$ cat config.mk
export PLATFORM = ihp-sg13g2
export DESIGN_NAME = status_register_flat
export DESIGN_NICKNAME = d
export VERILOG_FILES = /design/src/rtl/cpu6502_pkg.sv /design/src/rtl/status_register_if.sv /design/src/rtl/so_edge_detect.sv /design/src/rtl/status_register.sv /design/src/flat_wrapper.sv
export SDC_FILE = /design/constraint.sdc
export NUM_CORES = 1
export LEC_CHECK = 0
export ABC_AREA = 1
export BUFFER_PORTS_ARGS = -buffer_cell sg13g2_buf_1
export CORE_MARGIN = 20
export CORE_UTILIZATION = 25
export DETAILED_ROUTE_END_ITERATION = 12
export GPL_ROUTABILITY_DRIVEN = 0
export PLACE_DENSITY = 0.5
export SYNTH_ARGS = -nofsm -noshare
export SYNTH_HDL_FRONTEND = slang
export SYNTH_SLANG_ARGS = --single-unit
$ cat constraint.sdc
create_clock -name i_clk -period 0.8 [get_ports i_clk]
set_clock_uncertainty 0.1 [all_clocks]
set_input_delay 0.08 -clock i_clk [delete_from_list [all_inputs] [get_ports i_clk]]
set_output_delay 0.08 -clock i_clk [all_outputs]
set_load 0.02 [all_outputs]
$ cat src/rtl/cpu6502_pkg.sv
// Shared 6502 definitions: processor-status bit positions, the flag
// register layout and its reset value, and a helper that lays the flags
// out in push order.
package cpu6502_pkg;

    localparam int unsigned C_BIT = 0;
    localparam int unsigned Z_BIT = 1;
    localparam int unsigned I_BIT = 2;
    localparam int unsigned D_BIT = 3;
    localparam int unsigned B_BIT = 4;
    localparam int unsigned U_BIT = 5;
    localparam int unsigned V_BIT = 6;
    localparam int unsigned N_BIT = 7;

    // Only the six real flags are stored; B and U exist only on the bus image.
    typedef struct packed {
        logic n;
        logic v;
        logic d;
        logic i;
        logic z;
        logic c;
    } flags_t;

    // Interrupts masked, everything else clear.
    localparam flags_t FLAGS_RESET = '{n: 1'b0, v: 1'b0, d: 1'b0, i: 1'b1, z: 1'b0, c: 1'b0};

    // Builds the byte pushed onto the stack: {N,V,1,B,D,I,Z,C}.
    function automatic logic [7:0] pack_p(input flags_t f, input logic b);
        logic [7:0] p;
        p        = '0;
        p[C_BIT] = f.c;
        p[Z_BIT] = f.z;
        p[I_BIT] = f.i;
        p[D_BIT] = f.d;
        p[B_BIT] = b;
        p[U_BIT] = 1'b1;
        p[V_BIT] = f.v;
        p[N_BIT] = f.n;
        return p;
    endfunction

endpackage

$ cat src/rtl/status_register_if.sv
// Datapath/control bundle between the CPU core and the status register:
// data bus, opcode bit, ALU results, per-flag load strobes, SO pin, B
// value, and the flag outputs.
interface status_register_if;

    logic [7:0] i_db;
    logic       i_ir5;
    logic       i_acr;
    logic       i_avr;
    logic       i_db0_c;
    logic       i_ir5_c;
    logic       i_acr_c;
    logic       i_db1_z;
    logic       i_dbz_z;
    logic       i_db2_i;
    logic       i_ir5_i;
    logic       i_db3_d;
    logic       i_ir5_d;
    logic       i_db6_v;
    logic       i_avr_v;
    logic       i_0_v;
    logic       i_db7_n;
    logic       i_so_n;
    logic       i_b;
    logic [7:0] o_p;
    logic       o_c;
    logic       o_z;
    logic       o_i;
    logic       o_d;
    logic       o_v;
    logic       o_n;

    // Core side: drives strobes and operands, reads the flags.
    modport master (
        output i_db, i_ir5, i_acr, i_avr,
        output i_db0_c, i_ir5_c, i_acr_c, i_db1_z, i_dbz_z,
        output i_db2_i, i_ir5_i, i_db3_d, i_ir5_d,
        output i_db6_v, i_avr_v, i_0_v, i_db7_n, i_so_n, i_b,
        input  o_p, o_c, o_z, o_i, o_d, o_v, o_n
    );

    // Status register side.
    modport slave (
        input  i_db, i_ir5, i_acr, i_avr,
        input  i_db0_c, i_ir5_c, i_acr_c, i_db1_z, i_dbz_z,
        input  i_db2_i, i_ir5_i, i_db3_d, i_ir5_d,
        input  i_db6_v, i_avr_v, i_0_v, i_db7_n, i_so_n, i_b,
        output o_p, o_c, o_z, o_i, o_d, o_v, o_n
    );

endinterface

$ cat src/rtl/so_edge_detect.sv
// Set-overflow pin conditioning: two-flop synchronizer, previous-value flop
// and falling-edge detect. A fall is only reported once the synchronized
// pin has been seen high after reset, so releasing reset with the pin
// already low never produces a spurious edge.
module so_edge_detect (
    input  logic i_clk,
    input  logic i_reset_n,
    input  logic i_so_n,
    output logic o_edge
);

    logic sync1_q;
    logic sync2_q;
    logic prev_q;
    logic valid1_q;
    logic valid2_q;
    logic armed_q;

    // Synchronize the pin, remember its last value, and arm on a real high.
    // NOTE: non-blocking assignments make every flop sample the pre-edge value,
    //       which is what turns these three flops into a pipeline.
    always_ff @(posedge i_clk or negedge i_reset_n) begin
        if (!i_reset_n) begin
            sync1_q  <= 1'b1;
            sync2_q  <= 1'b1;
            prev_q   <= 1'b1;
            valid1_q <= 1'b0;
            valid2_q <= 1'b0;
            armed_q  <= 1'b0;
        end else begin
            sync1_q  <= i_so_n;
            sync2_q  <= sync1_q;
            prev_q   <= sync2_q;
            // valid2_q marks that sync2_q now carries a real pin sample
            // rather than the idle value forced by reset.
            valid1_q <= 1'b1;
            valid2_q <= valid1_q;
            armed_q  <= armed_q | (valid2_q & sync2_q);
        end
    end

    assign o_edge = armed_q & prev_q & ~sync2_q;

endmodule

$ cat src/rtl/status_register.sv
// 6502 processor status register. Each flag reloads from its highest
// priority active strobe and otherwise holds; a synchronized falling edge
// on SO sets V and wins over every other V source.
module status_register
    import cpu6502_pkg::*;
(
    input logic              i_clk,
    input logic              i_reset_n,
    status_register_if.slave bus
);

    flags_t flags_q;
    flags_t flags_d;
    logic   so_edge;

    so_edge_detect u_so_edge_detect (
        .i_clk     (i_clk),
        .i_reset_n (i_reset_n),
        .i_so_n    (bus.i_so_n),
        .o_edge    (so_edge)
    );

    // Per-flag priority select among the load strobes.
    // NOTE: flags_d starts as a copy of flags_q so every path assigns it and
    //       no latch is inferred; an idle flag simply holds.
    always_comb begin
        flags_d = flags_q;

        if (bus.i_acr_c)      flags_d.c = bus.i_acr;
        else if (bus.i_db0_c) flags_d.c = bus.i_db[0];
        else if (bus.i_ir5_c) flags_d.c = bus.i_ir5;

        if (bus.i_dbz_z)      flags_d.z = (bus.i_db == 8'h00);
        else if (bus.i_db1_z) flags_d.z = bus.i_db[1];

        if (bus.i_db2_i)      flags_d.i = bus.i_db[2];
        else if (bus.i_ir5_i) flags_d.i = bus.i_ir5;

        if (bus.i_db3_d)      flags_d.d = bus.i_db[3];
        else if (bus.i_ir5_d) flags_d.d = bus.i_ir5;

        if (so_edge)          flags_d.v = 1'b1;
        else if (bus.i_avr_v) flags_d.v = bus.i_avr;
        else if (bus.i_db6_v) flags_d.v = bus.i_db[6];
        else if (bus.i_0_v)   flags_d.v = 1'b0;

        if (bus.i_db7_n)      flags_d.n = bus.i_db[7];
    end

    // Flag flops; reset leaves interrupts masked.
    always_ff @(posedge i_clk or negedge i_reset_n) begin
        if (!i_reset_n) flags_q <= FLAGS_RESET;
        else            flags_q <= flags_d;
    end

    assign bus.o_p = pack_p(flags_q, bus.i_b);
    assign bus.o_c = flags_q.c;
    assign bus.o_z = flags_q.z;
    assign bus.o_i = flags_q.i;
    assign bus.o_d = flags_q.d;
    assign bus.o_v = flags_q.v;
    assign bus.o_n = flags_q.n;

endmodule

$ cat src/flat_wrapper.sv
// flat-port wrapper written by rule: the top's interface ports become plain ports
module status_register_flat import cpu6502_pkg::*;
  (i_clk, i_reset_n, bus_i_db, bus_i_ir5, bus_i_acr, bus_i_avr, bus_i_db0_c, bus_i_ir5_c, bus_i_acr_c, bus_i_db1_z, bus_i_dbz_z, bus_i_db2_i, bus_i_ir5_i, bus_i_db3_d, bus_i_ir5_d, bus_i_db6_v, bus_i_avr_v, bus_i_0_v, bus_i_db7_n, bus_i_so_n, bus_i_b, bus_o_p, bus_o_c, bus_o_z, bus_o_i, bus_o_d, bus_o_v, bus_o_n);
  status_register_if bus_i ();
  input logic i_clk;
  input logic i_reset_n;
  input wire logic [$bits(bus_i.i_db)-1:0] bus_i_db;
  input wire logic [$bits(bus_i.i_ir5)-1:0] bus_i_ir5;
  input wire logic [$bits(bus_i.i_acr)-1:0] bus_i_acr;
  input wire logic [$bits(bus_i.i_avr)-1:0] bus_i_avr;
  input wire logic [$bits(bus_i.i_db0_c)-1:0] bus_i_db0_c;
  input wire logic [$bits(bus_i.i_ir5_c)-1:0] bus_i_ir5_c;
  input wire logic [$bits(bus_i.i_acr_c)-1:0] bus_i_acr_c;
  input wire logic [$bits(bus_i.i_db1_z)-1:0] bus_i_db1_z;
  input wire logic [$bits(bus_i.i_dbz_z)-1:0] bus_i_dbz_z;
  input wire logic [$bits(bus_i.i_db2_i)-1:0] bus_i_db2_i;
  input wire logic [$bits(bus_i.i_ir5_i)-1:0] bus_i_ir5_i;
  input wire logic [$bits(bus_i.i_db3_d)-1:0] bus_i_db3_d;
  input wire logic [$bits(bus_i.i_ir5_d)-1:0] bus_i_ir5_d;
  input wire logic [$bits(bus_i.i_db6_v)-1:0] bus_i_db6_v;
  input wire logic [$bits(bus_i.i_avr_v)-1:0] bus_i_avr_v;
  input wire logic [$bits(bus_i.i_0_v)-1:0] bus_i_0_v;
  input wire logic [$bits(bus_i.i_db7_n)-1:0] bus_i_db7_n;
  input wire logic [$bits(bus_i.i_so_n)-1:0] bus_i_so_n;
  input wire logic [$bits(bus_i.i_b)-1:0] bus_i_b;
  output wire logic [$bits(bus_i.o_p)-1:0] bus_o_p;
  output wire logic [$bits(bus_i.o_c)-1:0] bus_o_c;
  output wire logic [$bits(bus_i.o_z)-1:0] bus_o_z;
  output wire logic [$bits(bus_i.o_i)-1:0] bus_o_i;
  output wire logic [$bits(bus_i.o_d)-1:0] bus_o_d;
  output wire logic [$bits(bus_i.o_v)-1:0] bus_o_v;
  output wire logic [$bits(bus_i.o_n)-1:0] bus_o_n;
  assign bus_i.i_db = bus_i_db;
  assign bus_i.i_ir5 = bus_i_ir5;
  assign bus_i.i_acr = bus_i_acr;
  assign bus_i.i_avr = bus_i_avr;
  assign bus_i.i_db0_c = bus_i_db0_c;
  assign bus_i.i_ir5_c = bus_i_ir5_c;
  assign bus_i.i_acr_c = bus_i_acr_c;
  assign bus_i.i_db1_z = bus_i_db1_z;
  assign bus_i.i_dbz_z = bus_i_dbz_z;
  assign bus_i.i_db2_i = bus_i_db2_i;
  assign bus_i.i_ir5_i = bus_i_ir5_i;
  assign bus_i.i_db3_d = bus_i_db3_d;
  assign bus_i.i_ir5_d = bus_i_ir5_d;
  assign bus_i.i_db6_v = bus_i_db6_v;
  assign bus_i.i_avr_v = bus_i_avr_v;
  assign bus_i.i_0_v = bus_i_0_v;
  assign bus_i.i_db7_n = bus_i_db7_n;
  assign bus_i.i_so_n = bus_i_so_n;
  assign bus_i.i_b = bus_i_b;
  assign bus_o_p = bus_i.o_p;
  assign bus_o_c = bus_i.o_c;
  assign bus_o_z = bus_i.o_z;
  assign bus_o_i = bus_i.o_i;
  assign bus_o_d = bus_i.o_d;
  assign bus_o_v = bus_i.o_v;
  assign bus_o_n = bus_i.o_n;
  status_register u_core (.i_clk(i_clk), .i_reset_n(i_reset_n), .bus(bus_i));
endmodule
==> results.ini, run 1 <==
[run_status]
status=completed

[cts]
clkTransAtPathRegs_ns=0.06
clkSinkCount=12
cts_resized=0
cts_setup_buffers=0
cts-root-buf=buf_2
clkLatencyLatePin_ns=0.16
clock_path_buffers=2
cts_buffers=3
cts_tree=done
cts_max_level=1

[hold_path]
min_to=u_core.bus.o_z$_DFFE_PN0P_
worstHoldStart=bus_i_db[5]
holdPathStages=4
min_path_type=input port to flop

[floorplanning]
dieArea_um2=10800
nWellTaps=0
core_um2=3830
initial_core_util=0.266
die-width_um=104
fp-row-count=16
ios=42
die_h_um=104

[global_routing]
overflow=0
grt_pass1_wl_mm=3.67
grt_max_degree=9
grtUsageTotal=0.0331
antenna_found_initial=0
grt_pass1_vias=543

[final_layout]
antenna_cells=0
area_growth_syn_to_layout_pct=34.3
fin_nets=133
drive_above_1_share=0.107

[timing]
rsz0062_at_grt=false
timing.setup.tns_ns=0
finalHoldViolCount=0
drv_slew=0
slew_headroom=0.952
setup_viol=0
tightest_slew_ns=0.120
post-route-period-util=0.915
timing.final.crit_period_ns=0.732
fmax_mhz=1370
fanout_violations=0

[routing]
ant_nets=0
drc=0
drt_iter0_drc=11
vias_per_cell=4.55
via_count=469
dr_wl_metal4_um=18
dr_wl_metal3_mm=1.07
metal2Wirelength_mm=1.19
dr.pass1.iters=2
routed_wl_mm=2.27
routedWlPerCell_um=22.0

[logic_synthesis]
synth_top_cell_by_area=dfrbpq_1
ys_seq_area_frac=0.577
synth_top_area_share=0.577
synth.area.top_cells=dfrbpq_1 58%, buf_1 5.7%, nand2_1 5.0%
synth.distinct_cells=18
syn_area_um2=1020
synth_seq_cells=12
postSynthCellCount=62
yosysWarnings=1
syn_avg_cell_area_um2=16.4

[worst_setup_path]
start_kind=input port
reg2reg_slack_ns=0.15
worst_r2r_endpoint=u_core.bus.o_c$_DFFE_PN0P_
r2r_cells=4
path_class=input port to flop
r2r-start=u_core.bus.o_c$_DFFE_PN0P_
path_max_fanout=2
cp-end-kind=flop
critical_path_arrival_ns=0.68
cp_data_required_time_ns=0.75

[power]
p_total_mw=1.19
power.density_nw_per_um2=869
ir_drop_v=0.00318
p_leak_nw=157

[flow_run]
drv_cap=0

[place]
dp.final_hpwl_mm=1.93
numPortBuffers=38

cell families (layout without fill, tap and decap cells):
group	Yosys count	after routing	share of synthesized area
and+or+nand+nor	22	22	0.196
buffers and inverters	15	55	0.0996
DFF	12	12	0.577
AOI/OAI and AO/OA	11	11	0.103
other	1	2	0.00712
muxes	1	1	0.0178
Yosys cell counts (all sizes together):
master / n
nand2: 8
nor2b: 3
o21ai: 4
a22oi: 1
nor3: 1
mux2: 1
tiehi: 1
dfrbpq: 12
nor2: 6
buf: 8
nand2b: 4
inv: 7
a21oi: 5
a21o: 1
per-stage QoR:
stage           util  hold slack [ns]  setup WS [ns]  cell area, um2  instances
2_1_floorplan      -           0.0308          0.144            1030         63
5_1_grt        0.357         0.000240         0.0421            1370        103
3_5_place_dp   0.329           0.0601          0.183            1260         95
4_1_cts        0.357          0.00359         0.0688            1370        103
6_report       0.357          0.00796         0.0682            1370        103
3_3_place_gp   0.329           0.0601          0.186            1260         95
routing by layer:
layer   vias up  part of all wire  global-route usage
Metal1      277                 -                   -
Metal2      188              0.52              0.0797
Metal3        4              0.47              0.0558
Metal4        0            0.0079                   0
Metal5        -                 0                   0
flip-flops by register name, summed over array words and instances, names as in the netlist:
name,count
u_core.bus.o_c,1
u_core.bus.o_d,1
u_core.bus.o_i,1
u_core.bus.o_n,1
u_core.bus.o_v,1
u_core.bus.o_z,1
u_core.u_so_edge_detect.armed_q,1
u_core.u_so_edge_detect.prev_q,1
u_core.u_so_edge_detect.sync1_q,1
u_core.u_so_edge_detect.sync2_q,1
u_core.u_so_edge_detect.valid1_q,1
u_core.u_so_edge_detect.valid2_q,1
worst max path at each step:
| stage | startpoint | end | cells after the start |
|---|---|---|---|
| global route | bus_i_db2_i | u_core.bus.o_i$_DFFE_PN1P_ | 5 |
| detailed placement | bus_i_dbz_z | u_core.bus.o_z$_DFFE_PN0P_ | 6 |
| global placement | u_core.bus.o_c$_DFFE_PN0P_ | u_core.bus.o_c$_DFFE_PN0P_ | 4 |
| floorplan | u_core.bus.o_c$_DFFE_PN0P_ | u_core.bus.o_c$_DFFE_PN0P_ | 4 |
| finish | bus_i_db2_i | u_core.bus.o_i$_DFFE_PN1P_ | 5 |
| CTS | bus_i_db2_i | u_core.bus.o_i$_DFFE_PN1P_ | 5 |
placed cells by master (no fill, tap or decap):
master and instances:
dfrbpq_1 12, buf_1 39, nor2_2 3, mux2_1 1, nand2_2 1, nor2_1 3
inv_1 6, inv_4 1, tiehi 2, a21o_1 1, buf_2 4, nor2b_2 1
nand2_1 7, dlygate4sd3_1 5, a21oi_1 5, nor2b_1 2, nor3_2 1, o21ai_1 4
a22oi_1 1, nand2b_1 4
final cells by class:
cell class | instances | area, um2
fillers | 265 | 2460
flip-flops and latches | 12 | 588
repair buffers | 45 | 374
multi-input cells | 34 | 323
inverters | 7 | 43.5
clock buffers | 3 | 27.2
tie cells | 2 | 14.5
worst max-delay path, cell delays in order:
cell           delay (ns)
dlygate4sd3_1        0.36
buf_1                0.08
a21oi_1              0.07
o21ai_1              0.06
nand2_1              0.04
report_power, final:
group / switching [mW] / internal (mW) / total [mW]
Clock: 0.108 / 0.0749 / 0.183
Sequential: 0.0111 / 0.826 / 0.837
Combinational: 0.0943 / 0.0761 / 0.171
Total: 0.213 / 0.977 / 1.19
timing repair:
action / CTS / global route
setup endpoints to repair: 0 / 0
hold buffers: 5 / 0
hold endpoints to repair: 4 / 0
No activity file was read; power rests on OpenSTA's default activity.
==> run 2: changes to the inputs <==
- BUFFER_PORTS_ARGS: -buffer_cell sg13g2_buf_1 -> -buffer_cell sg13g2_buf_2
==> results.ini, run 2 (synthesis gave the netlist of run 1 again) <==
[run_status]
status=completed  ; unchanged

[hold_path]
min_path_type=input port to flop  ; unchanged

[cts]
clkTransAtPathRegs_ns=0.07  ; was 0.06 ns
clkSinkCount=12  ; unchanged
clock_path_buffers=2  ; unchanged
cts-root-buf=buf_2  ; unchanged
cts_buffers=3  ; unchanged
clkLatencyLatePin_ns=0.16  ; about the same
cts_max_level=1  ; unchanged
cts_setup_buffers=0  ; unchanged
cts_tree=done  ; unchanged

[worst_setup_path]
cp-end-kind=flop  ; unchanged
critical_path_arrival_ns=0.72  ; was 0.68 ns
worst_r2r_endpoint=u_core.bus.o_c$_DFFE_PN0P_  ; unchanged
r2r_cells=4  ; unchanged
crit_start=bus_i_db[3]  ; was bus_i_db2_i
path_cells=dlygate4sd3_1, nor2_2, nand2_2, nor2b_2, nand2_1, nand2_1  ; was dlygate4sd3_1, buf_1, a21oi_1, o21ai_1, nand2_1
path_max_fanout=2  ; unchanged
cp_common_cell=nand2_1
crit_cells=6  ; was 5
reg2reg_slack_ns=0.16  ; was 0.15 ns
path_class=input port to flop  ; unchanged
cp_slowest_cell=dlygate4sd3_1  ; unchanged
crit_end=u_core.bus.o_z$_DFFE_PN0P_  ; was u_core.bus.o_i$_DFFE_PN1P_
cpPeakStageDelay_ns=0.39  ; was 0.36 ns
start_kind=input port  ; unchanged
crit_family=buffers and inverters  ; unchanged
r2r-start=u_core.bus.o_c$_DFFE_PN0P_  ; unchanged
cp_data_required_time_ns=0.75  ; about the same
cp_num_buf_inv=1  ; was 2

[timing]
tightest_slew_ns=0.0857  ; was 0.120 ns
slew_headroom=0.966  ; was 0.952
drv_slew=0  ; unchanged
fmax_mhz=1310  ; was 1370 MHz
finalHoldViolCount=0  ; unchanged
timing.final.crit_period_ns=0.764  ; was 0.732 ns
setup_ws_ns=0.0360  ; was 0.0682 ns
setup_viol=0  ; unchanged
post-route-period-util=0.955  ; was 0.915
fanout_violations=0  ; unchanged
rsz0062_at_grt=false  ; unchanged
timing.setup.tns_ns=0  ; unchanged

[place]
numPortBuffers=38  ; unchanged
place_ws_ns=0.171  ; was 0.183 ns
dp_cells=94  ; was 95
dp.final_hpwl_mm=2.05  ; was 1.93 mm

[final_layout]
fin_nets=136  ; was 133
antenna_cells=0  ; unchanged
final_util=0.394  ; was 0.357
fin_cells=106  ; was 103
area_growth_syn_to_layout_pct=48.0  ; was 34.3%
mostFrequentLayoutCells=40 x buf_2, 12 x dfrbpq_1, 10 x dlygate4sd3_1  ; was 39 x buf_1, 12 x dfrbpq_1, 7 x nand2_1
drive_above_1_share=0.453  ; was 0.107
seq_area_um2=588  ; unchanged
fillers=256  ; was 265
final_common_cell=buf_2  ; was buf_1
multi_input_area_um2=323  ; unchanged

[global_routing]
antenna_found_initial=0  ; unchanged
overflow=0  ; unchanged
grtUsageTotal=0.0342  ; was 0.0331
grt_pass1_vias=584  ; was 543
grt_pass1_wl_mm=3.82  ; was 3.67 mm
grt_max_degree=9  ; unchanged

[flow_run]
drv_cap=0  ; unchanged

[floorplanning]
initial_core_util=0.266  ; unchanged
nWellTaps=0  ; unchanged
fp-row-count=16  ; unchanged
core_um2=3830  ; unchanged
dieArea_um2=10800  ; unchanged
die-width_um=104  ; unchanged
ios=42  ; unchanged
die_h_um=104  ; unchanged

[routing]
drt_iter0_drc=11  ; unchanged
maxUsedRoutingLayer=Metal4  ; unchanged
drc=0  ; unchanged
vias_per_cell=4.64  ; was 4.55
dr_wl_metal4_um=2  ; was 18 um
ant_nets=0  ; unchanged
dr_wl_metal3_mm=1.16  ; was 1.07 mm
routed_wl_mm=2.53  ; was 2.27 mm
via_count=492  ; was 469
dr.pass1.iters=3  ; was 2
routedWlPerCell_um=23.9  ; was 22.0 um
metal2Wirelength_mm=1.37  ; was 1.19 mm

[power]
p_leak_nw=153  ; was 157 nW
power.density_nw_per_um2=820  ; was 869 nW/um2
ir_drop_v=0.00391  ; was 0.00318 V
p_total_mw=1.24  ; was 1.19 mW

[run 2: cell count changes in the layout (fill, tap and decap cells not counted)]
cell / before / now
buf_1: 39 / 0
buf_2: 4 / 40
dlygate4sd3_1: 5 / 10
buf_4: 0 / 1
[run 2: routing by layer]
metal / GRT usage / up-vias
Metal1: - / 283
Metal2: 0.0820 / 207
Metal3: 0.0579 / 2
Metal4: 0 / 0
Metal5: 0 / -
[run 2: what timing repair did]
item,in CTS,in global routing
hold buffers,10,0
endpoints found under the hold margin,6,0
setup endpoints to repair,0,1
resized for setup,0,0
[run 2: power breakdown]
part	internal, mW	switching (mW)	total (mW)
Sequential	0.825	0.0123	0.837
Combinational	0.112	0.0978	0.210
Clock	0.0751	0.115	0.190
[run 2: area by class of cell]
| type | instances | area share |
|---|---|---|
| flip-flops and latches | 12 | 0.389 |
| tie cells | 2 | 0.00962 |
| multi-input cells | 34 | 0.214 |
| inverters | 7 | 0.0288 |
| repair buffers | 48 | 0.340 |
| clock buffers | 3 | 0.0180 |
[run 2: how the worst min path moves through the flow]
stage / from / end / slack [ns] / cells after the start
2_1_floorplan: bus_i_so_n / u_core.u_so_edge_detect.sync1_q$_DFF_PN1_ / 0.03 / 1
3_3_place_gp: bus_i_b / bus_o_p[4] / 0.06 / 0
3_5_place_dp: bus_i_b / bus_o_p[4] / 0.06 / 0
4_1_cts: bus_i_avr / u_core.bus.o_v$_DFFE_PN0P_ / 0.005 / 3
5_1_grt: bus_i_avr / u_core.bus.o_v$_DFFE_PN0P_ / 0.009 / 3
6_report: bus_i_avr / u_core.bus.o_v$_DFFE_PN0P_ / 0.02 / 3
[run 2: metrics by stage]
stage / instance area, um2 / hold slack (ns)
after floorplan: 1030 / 0.0308
after detailed placement: 1330 / 0.0601
after CTS: 1520 / 0.00507
after global routing: 1510 / 0.00862
final: 1510 / 0.0164
after global placement: 1330 / 0.0601
[run 2: worst reg2reg max path: stages (launching register included)]
cell and delay, ns:
dfrbpq_1 0.21, nor2_1 0.05, nor2_1 0.05, nand2_1 0.05, a21oi_1 0.06
